## src/rtl/fp_mul_normalize_round.sv

```systemverilog
// fp_mul_normalize_round: normalize, round-to-nearest-even and pack an FP multiply product.
// Define FP_NORM_LZC_EN for single-cycle leading-zero normalization instead of 1-bit/cycle shifts.
module fp_mul_normalize_round #(
    parameter int EXP_W  = 8,
    parameter int FRAC_W = 23,
    parameter int BIAS   = 127
) (
    input  logic                          clk,
    input  logic                          rst_n,
    input  logic                          in_valid,
    output logic                          in_ready,
    input  logic                          in_sign,
    input  logic [EXP_W:0]                in_exp_sum,
    input  logic [2*(FRAC_W+1)-1:0]       in_mant,
    output logic                          out_valid,
    input  logic                          out_ready,
    output logic [EXP_W+FRAC_W:0]         out_result,
    output logic                          out_overflow,
    output logic                          out_underflow,
    output logic                          out_inexact
);
    localparam int P    = 2 * (FRAC_W + 1);
    localparam int EW   = EXP_W + 3;
    localparam int W    = EXP_W + FRAC_W + 1;
    localparam int EMAX = (1 << EXP_W) - 1;

    typedef enum logic [1:0] {IDLE, NORM, ROUND, DONE} state_t;

    state_t          state_q, state_d;
    logic            sign_q, sign_d;
    logic [EW-1:0]   exp_q, exp_d;
    logic [P-1:0]    mant_q, mant_d;
    logic            out_valid_q, out_valid_d;
    logic [W-1:0]    result_q, result_d;
    logic            ovf_q, ovf_d, unf_q, unf_d, inx_q, inx_d;

    logic [FRAC_W-1:0] frac;
    logic              g, s, ovf, unf;
    logic [FRAC_W:0]   fr;
    logic [EW-1:0]     exp_r;

    assign frac  = mant_q[P-2 -: FRAC_W];
    assign g     = mant_q[P-2-FRAC_W];
    assign s     = |mant_q[P-3-FRAC_W:0];
    assign fr    = {1'b0, frac} + (FRAC_W+1)'(g & (s | frac[0]));
    assign exp_r = exp_q + EW'(fr[FRAC_W]);
    // exp_r is two's complement; the sign bit marks negative exponents
    assign ovf   = !exp_r[EW-1] && (exp_r >= EW'(EMAX));
    assign unf   = exp_r[EW-1] || (exp_r == '0);

`ifdef FP_NORM_LZC_EN
    localparam int LW = $clog2(P);
    logic [LW-1:0] lzc;
    always_comb begin
        lzc = '0;
        for (int i = 0; i < P; i++)
            if (mant_q[i]) lzc = LW'(P - 1 - i);
    end
`endif

    always_comb begin
        state_d     = state_q;
        sign_d      = sign_q;
        exp_d       = exp_q;
        mant_d      = mant_q;
        out_valid_d = out_valid_q;
        result_d    = result_q;
        ovf_d       = ovf_q;
        unf_d       = unf_q;
        inx_d       = inx_q;
        case (state_q)
            IDLE: if (in_valid) begin
                sign_d = in_sign;
                exp_d  = {2'b00, in_exp_sum} - EW'(BIAS - 1);
                mant_d = in_mant;
                if (in_mant == '0) begin
                    state_d     = DONE;
                    out_valid_d = 1'b1;
                    result_d    = {in_sign, {(W-1){1'b0}}};
                    ovf_d       = 1'b0;
                    unf_d       = 1'b0;
                    inx_d       = 1'b0;
                end else begin
                    state_d = NORM;
                end
            end
`ifdef FP_NORM_LZC_EN
            NORM: begin
                mant_d  = mant_q << lzc;
                exp_d   = exp_q - EW'(lzc);
                state_d = ROUND;
            end
`else
            NORM: if (mant_q[P-1]) state_d = ROUND;
                  else begin
                      mant_d = mant_q << 1;
                      exp_d  = exp_q - EW'(1);
                  end
`endif
            ROUND: begin
                state_d     = DONE;
                out_valid_d = 1'b1;
                result_d    = ovf ? {sign_q, {EXP_W{1'b1}}, {FRAC_W{1'b0}}}
                            : unf ? {sign_q, {(W-1){1'b0}}}
                            : {sign_q, exp_r[EXP_W-1:0], fr[FRAC_W-1:0]};
                ovf_d       = ovf;
                unf_d       = unf;
                inx_d       = ovf | unf | g | s;
            end
            default: if (out_ready) begin
                state_d     = IDLE;
                out_valid_d = 1'b0;
            end
        endcase
    end

    always_ff @(posedge clk or negedge rst_n) begin
        if (!rst_n) begin
            state_q     <= IDLE;
            sign_q      <= 1'b0;
            exp_q       <= '0;
            mant_q      <= '0;
            out_valid_q <= 1'b0;
            result_q    <= '0;
            ovf_q       <= 1'b0;
            unf_q       <= 1'b0;
            inx_q       <= 1'b0;
        end else begin
            state_q     <= state_d;
            sign_q      <= sign_d;
            exp_q       <= exp_d;
            mant_q      <= mant_d;
            out_valid_q <= out_valid_d;
            result_q    <= result_d;
            ovf_q       <= ovf_d;
            unf_q       <= unf_d;
            inx_q       <= inx_d;
        end
    end

    assign in_ready      = (state_q == IDLE);
    assign out_valid     = out_valid_q;
    assign out_result    = result_q;
    assign out_overflow  = ovf_q;
    assign out_underflow = unf_q;
    assign out_inexact   = inx_q;
endmodule
```

## config.mk

```make
export PLATFORM = ihp-sg13g2
export DESIGN_NAME = fp_mul_normalize_round
export DESIGN_NICKNAME = d
export VERILOG_FILES = /design/src/rtl/fp_mul_normalize_round.sv
export SDC_FILE = /design/constraint.sdc
export NUM_CORES = 1
export LEC_CHECK = 0
export BUFFER_PORTS_ARGS = -buffer_cell sg13g2_buf_2
export CAP_MARGIN = 5
export CORE_MARGIN = 25
export CORE_UTILIZATION = 57
export DETAILED_ROUTE_END_ITERATION = 8
export GPL_ROUTABILITY_DRIVEN = 0
export GPL_TIMING_DRIVEN = 0
export PLACE_DENSITY = 0.82
export SLEW_MARGIN = 10
export SYNTH_ARGS = -nofsm -noshare
export SYNTH_HDL_FRONTEND = slang
export SYNTH_SLANG_ARGS = --single-unit
```

## constraint.sdc

```tcl
create_clock -name clk -period 2.2 [get_ports clk]
set_input_delay 0.22 -clock clk [delete_from_list [all_inputs] [get_ports clk]]
set_output_delay 0.22 -clock clk [all_outputs]
set_load 0.02 [all_outputs]
```

# Word-level counts from Yosys, hierarchy flattened
# Cells that the tools add are included.
[totals]
output_inout_bits = 37
register_bits = 98
[op_classes]
n_addsub = 4
eq_ne = 6
n_mux = 25
magnitude_cmp = 1
bitwise_logic = 6
reduce_logical = 17
[ops]
columns = ["cell", "n"]
rows = [
  ["48-bit two-way mux", 2],
  ["48-bit one-hot mux with 2 select lines", 1],
  ["32-bit two-way mux", 2],
  ["32-bit one-hot mux with 2 select lines", 1],
  ["31-bit two-way mux", 2],
  ["48-bit zero test", 1],
  ["23-bit by 1-bit adder with 24-bit output", 1],
  ["23-bit OR reduction", 1],
  ["11-bit two-way mux", 2],
  ["11-bit one-hot mux with 2 select lines", 1],
  ["11-bit by 1-bit adder with 11-bit output", 1],
  ["11-bit by 8-bit greater-or-equal comparator with 1-bit output (second input constant)", 1],
  ["11-bit zero test", 1],
  ["11-bit by 1-bit subtractor with 11-bit output (second input constant)", 1],
  ["9-bit by 7-bit subtractor with 10-bit output (second input constant)", 1],
  ["3-bit AND reduction", 3],
  ["2-bit two-way mux", 4],
  ["2-bit inequality test (second input constant)", 3],
  ["1-bit one-hot mux with 2 select lines", 3],
  ["2-bit one-hot mux with 3 select lines", 1],
  ["1-bit two-way mux", 5],
  ["1-bit bitwise OR", 4],
  ["2-bit AND reduction", 2],
  ["4-bit AND reduction", 1],
  ["13 further kinds", 14],
]

# Depth between registers and ports, before layout
[depth]
word_depth = 11
depth_mapped = 10

# Worst setup path before layout
# No wires, ideal clock.
[synth_timing]
path_type = "flip-flop to flip-flop"
from = "register mant_q[23]"
to = "register result_q[7], in the netlist out_result[7]"
arrival_time_ps = 1508
path_stages_with_launch = 10
required_time_ps = 2073
path_slack_ps = 564
setup_time_ps = 127
path_buffers = 3
synth_period_minus_slack_ps = 1636
cell_sequence = "dfrbpq_1 -> buf_8 -> nand4_1 -> or4_2 -> nor2_2 -> mux2_2 -> or3_2 -> buf_8 -> buf_16 -> o21ai_1"
[synth_via]
elab_chain_cells = 8
elab_cells_between_ends = 11
cone_classes = "2 x add/sub; 1 x order compare; 3 x mux; 1 x bitwise; 4 x reduce/logical"
[synth_rtl]
columns = ["element", "line", "rtl"]
rows = [
  ["start, declared", "32", "logic [P-1:0] mant_q, mant_d;"],
  ["start signal, assigned", "132", "mant_q <= mant_d;"],
  ["1-bit bitwise AND *", "45", "assign fr = {1'b0, frac} + (FRAC_W+1)'(g & (s | frac[0]));"],
  ["23-bit by 1-bit adder with 24-bit output *", "45", ""],
  ["parallel branches: the longest is 4 deep, another holds 11-bit by 1-bit adder with 11-bit output", "-", ""],
  ["31-bit two-way mux *", "103", "result_d = ovf ? {sign_q, {EXP_W{1'b1}}, {FRAC_W{1'b0}}}"],
  ["32-bit one-hot mux with 2 select lines *", "71", "case (state_q)"],
  ["end signal, assigned", "134", "result_q <= result_d;"],
  ["end, declared", "34", "logic [W-1:0] result_q, result_d;"],
]
# Mark *: on every way between the ends.
# A chain may end at the register's enable or synchronous reset.

# Worst setup path in the final report
[layout_timing]
from = "register mant_q[23]"
to = "register result_q[5], in the netlist out_result[5]"
# The elaborated chain is that of the path after synthesis.

==> out/metrics.csv <==
stage;metric;value;unit
status;status;complete, but fails checks;
status;failing checks;max-fanout violations;
critical_path;Worst Setup SP;mant_q[23]$_DFFE_PN0P_;
timing;RSZ-0062 raised after global routing;no;
clocking;Num CTS Buffers;17;
placement;port bufs;98;
timing;final worst slack;120;ps
logic_synthesis;Ys Warns;1;
detailed_routing;drt wl/cell;28.6;um
power;Leakage;398;nW
clocking;hold buffer count at cts;0;
placement;DP Worst Slack;147;ps
timing;setup TNS;0;ps
floorplanning;area of the die;0.0324;mm^2
timing;Setup violations, final;0;
global_route;GRT overflow;0;
timing;fin. max-slew vios;0;
timing;FMAX;481;MHz
floorplanning;Cell Rows;34;
clocking;CTS resizes;0;
clocking;CTS clk-pin slew, worst paths;40;ps
logic_synthesis;Netlist cell types;35;
power;peak supply drop;6.19;mV
timing;period utilization;94.6;%
run;max cap viols;0;
critical_path;Worst path max stage delay;360;ps
logic_synthesis;Post-synth top cells;dfrbpq_1 (98), o21ai_1 (95), inv_1 (57);
cells_and_area;# fillers;798;
cells_and_area;Layout Nets;823;
logic_synthesis;Mapped Cells;596;
cells_and_area;final core area utilization;68.3;%
clocking;Clock Latency Late Sink;340;ps
logic_synthesis;post-synthesis register bit count;98;
clocking;Root Buffer;buf_4;
floorplanning;Initial Utilization;58.0;%
logic_synthesis;sequential area share after synthesis;49.9;%
logic_synthesis;syn avg cell area;16.2;um^2
worst_hold_path;worst min path class;input pin to register;
critical_path;most used cell, CP;buf_8;
global_route;GRT Overall Usage;9.29;%
cells_and_area;area occupied by multi-input gates;0.00400;mm^2
logic_synthesis;Synth Flop Type;dfrbpq_1;
detailed_routing;residual antenna-violating net count after detailed routing;0;
global_route;antenna violations before repair;0;
timing;Slew @ Worst Pin;366;ps
critical_path;critical path's slowest cell;or4_2;
critical_path;Buf/Inv on CP;4;
timing;Worst Clk Skew;3.55;ps
critical_path;Crit Reg-Reg Endpoint;out_result[5]$_DFFE_PN0P_;
critical_path;crit path to;out_result[5]$_DFFE_PN0P_;
detailed_routing;DR iter-0 viols;334;
detailed_routing;Routed WL;22100;um
timing;post-layout min period;2080;ps
detailed_routing;drt first pass iters;4;
logic_synthesis;count leader, synth;dfrbpq_1;
floorplanning;io pins;99;
cells_and_area;Area growth syn-to-layout;17.7;%
floorplanning;core area;0.0166;mm^2
floorplanning;Well Taps;0;
critical_path;crit path launch type;register;
critical_path;Register-to-Register Path Depth;10;
critical_path;crit path kind;register to register;
timing;Hold WS;52.1;ps
detailed_routing;# DRC;0;
power;pwr dens;625;mW/mm^2
logic_synthesis;area leader, netlist;dfrbpq_1;
clocking;Longest Clk Path Bufs;2;
critical_path;Reg-to-Reg Start;mant_q[23]$_DFFE_PN0P_;
critical_path;WP data required;2400;ps
critical_path;CP Max Fanout;8;
logic_synthesis;Netlist Area Pre-Place;0.00963;mm^2
clocking;# clock sinks;98;
critical_path;CP Depth;10;
critical_path;crit end category;register;
cells_and_area;share of cells above drive strength 1;18.0;%
global_route;first-pass GRT wire length;33800;um
floorplanning;DIE HEIGHT;180;um
logic_synthesis;synth top area cells;dfrbpq_1 (50%), o21ai_1 (8.9%), a22oi_1 (6.1%);
global_route;vias in the first global route;5062;
clocking;Setup Buffers After CTS;0;
critical_path;FF-to-FF setup slack;120;ps
critical_path;Crit path arrival time;2290;ps
timing;relative slew slack;85.4;%
critical_path;CP Cell Sequence;buf_8 > nand4_1 > or4_2 > nor2_2 > mux2_2 > or3_2 > buf_8 > buf_16 > buf_1 > o21ai_1;
detailed_routing;Via Count;5056;
timing;final hold vios;0;
cells_and_area;register area;0.00480;mm^2
worst_hold_path;HP Start;in_exp_sum[0];
detailed_routing;DR vias/cell;6.54;
clocking;CTS H-tree depth;4;
floorplanning;die width;180;um
logic_synthesis;Post-Syn Nets;658;
critical_path;delay-heaviest family, CP;simple AND/OR/NAND/NOR gates;
placement;dpl hpwl;17900;um
cells_and_area;antenna cell count;0;
timing;max-fanout violation count;1;
clocking;CTS tree;done;
logic_synthesis;share of the synthesized area in the top cell type;49.9;%
global_route;largest net degree at the start of global routing;17;
power;total chip power;7.09;mW
metal layers:
metal	GRT usage, %	wire, um	part of all wire [%]
Metal5	0	0	0
Metal4	0.227	1160	5.2
Metal3	13.9	9550	43
Metal2	24.3	11400	52
worst reg2reg max path: cells and delay by family, from the launching register on:
kind / cells / stage delay (ps)
buffers and inverters: 4 / 400
DFF: 1 / 190
muxes: 1 / 230
and+or+nand+nor: 4 / 1010
AOI/OAI and AO/OA: 1 / 120
where the power goes:
| group | internal [mW] | switching [mW] |
|---|---|---|
| combinational | 0.912 | 1.31 |
| clock | 0.568 | 0.462 |
| sequential | 3.48 | 0.355 |
state kept, by name, indices dropped and copies added, names as in the netlist:
name           cells
state_q            2
out_inexact        1
sign_q             1
out_valid          1
out_result        32
out_underflow      1
mant_q            48
out_overflow       1
exp_q             11
how the worst min path moves through the flow:
stage | end | slack [ps] | cells after the start
floorplan | mant_q[0]$_DFFE_PN0P_ | 290 | 2
global placement | out_result[9]$_DFFE_PN0P_ | 270 | 2
detailed placement | out_result[15]$_DFFE_PN0P_ | 280 | 2
CTS | exp_q[0]$_DFFE_PN0P_ | 40 | 3
global route | exp_q[0]$_DFFE_PN0P_ | 40 | 3
finish | exp_q[0]$_DFFE_PN0P_ | 50 | 3
metrics by stage:
stage | std cells | cell area (um^2)
6_report | 773 | 11300
5_1_grt | 773 | 11300
4_1_cts | 773 | 11300
3_5_place_dp | 742 | 10900
3_3_place_gp | 694 | 10500
2_1_floorplan | 596 | 9630
cell type report:
class                           count  share of cell area [%]
Multi-Input combinational cell    397                    35.3
Clock buffer                       17                    3.46
Timing Repair Buffer              146                    10.9
Inverter                           57                    2.74
Buffer                             44                    4.61
Sequential cell                    98                    42.3
Clock inverter                     14                   0.672
logic make-up (layout without fill, tap and decap cells):
family	count (synthesis)	after routing	share of synthesized area [%]
and+or+nand+nor	175	175	16.7
DFF	98	98	49.9
AOI/OAI and AO/OA	185	185	19.0
muxes	5	5	0.980
xor gates and xnor gates	32	32	4.82
buffers and inverters	101	278	8.65
placed cells by master, fill, tap and decap left out, types with 2 or more instances in the layout:
cell,netlist,routed
xnor2_1,27,27
buf_16,2,2
and2_1,9,9
buf_8,4,20
and3_1,7,7
nand3_1,16,16
and4_1,3,3
nor4_1,24,24
or2_1,2,2
a21oi_1,22,22
mux2_1,3,3
nor2_1,15,15
inv_1,57,71
dfrbpq_1,98,98
a22oi_1,54,54
xor2_1,5,5
buf_4,8,9
nand4_1,13,13
nand2b_1,8,8
a221oi_1,2,2
nor3_1,12,12
nand2_1,55,55
a21o_1,11,11
mux2_2,2,2
o21ai_1,95,95
buf_1,28,76
buf_2,2,100
nor2b_1,5,5
Power figures use the tool's default switching activity.
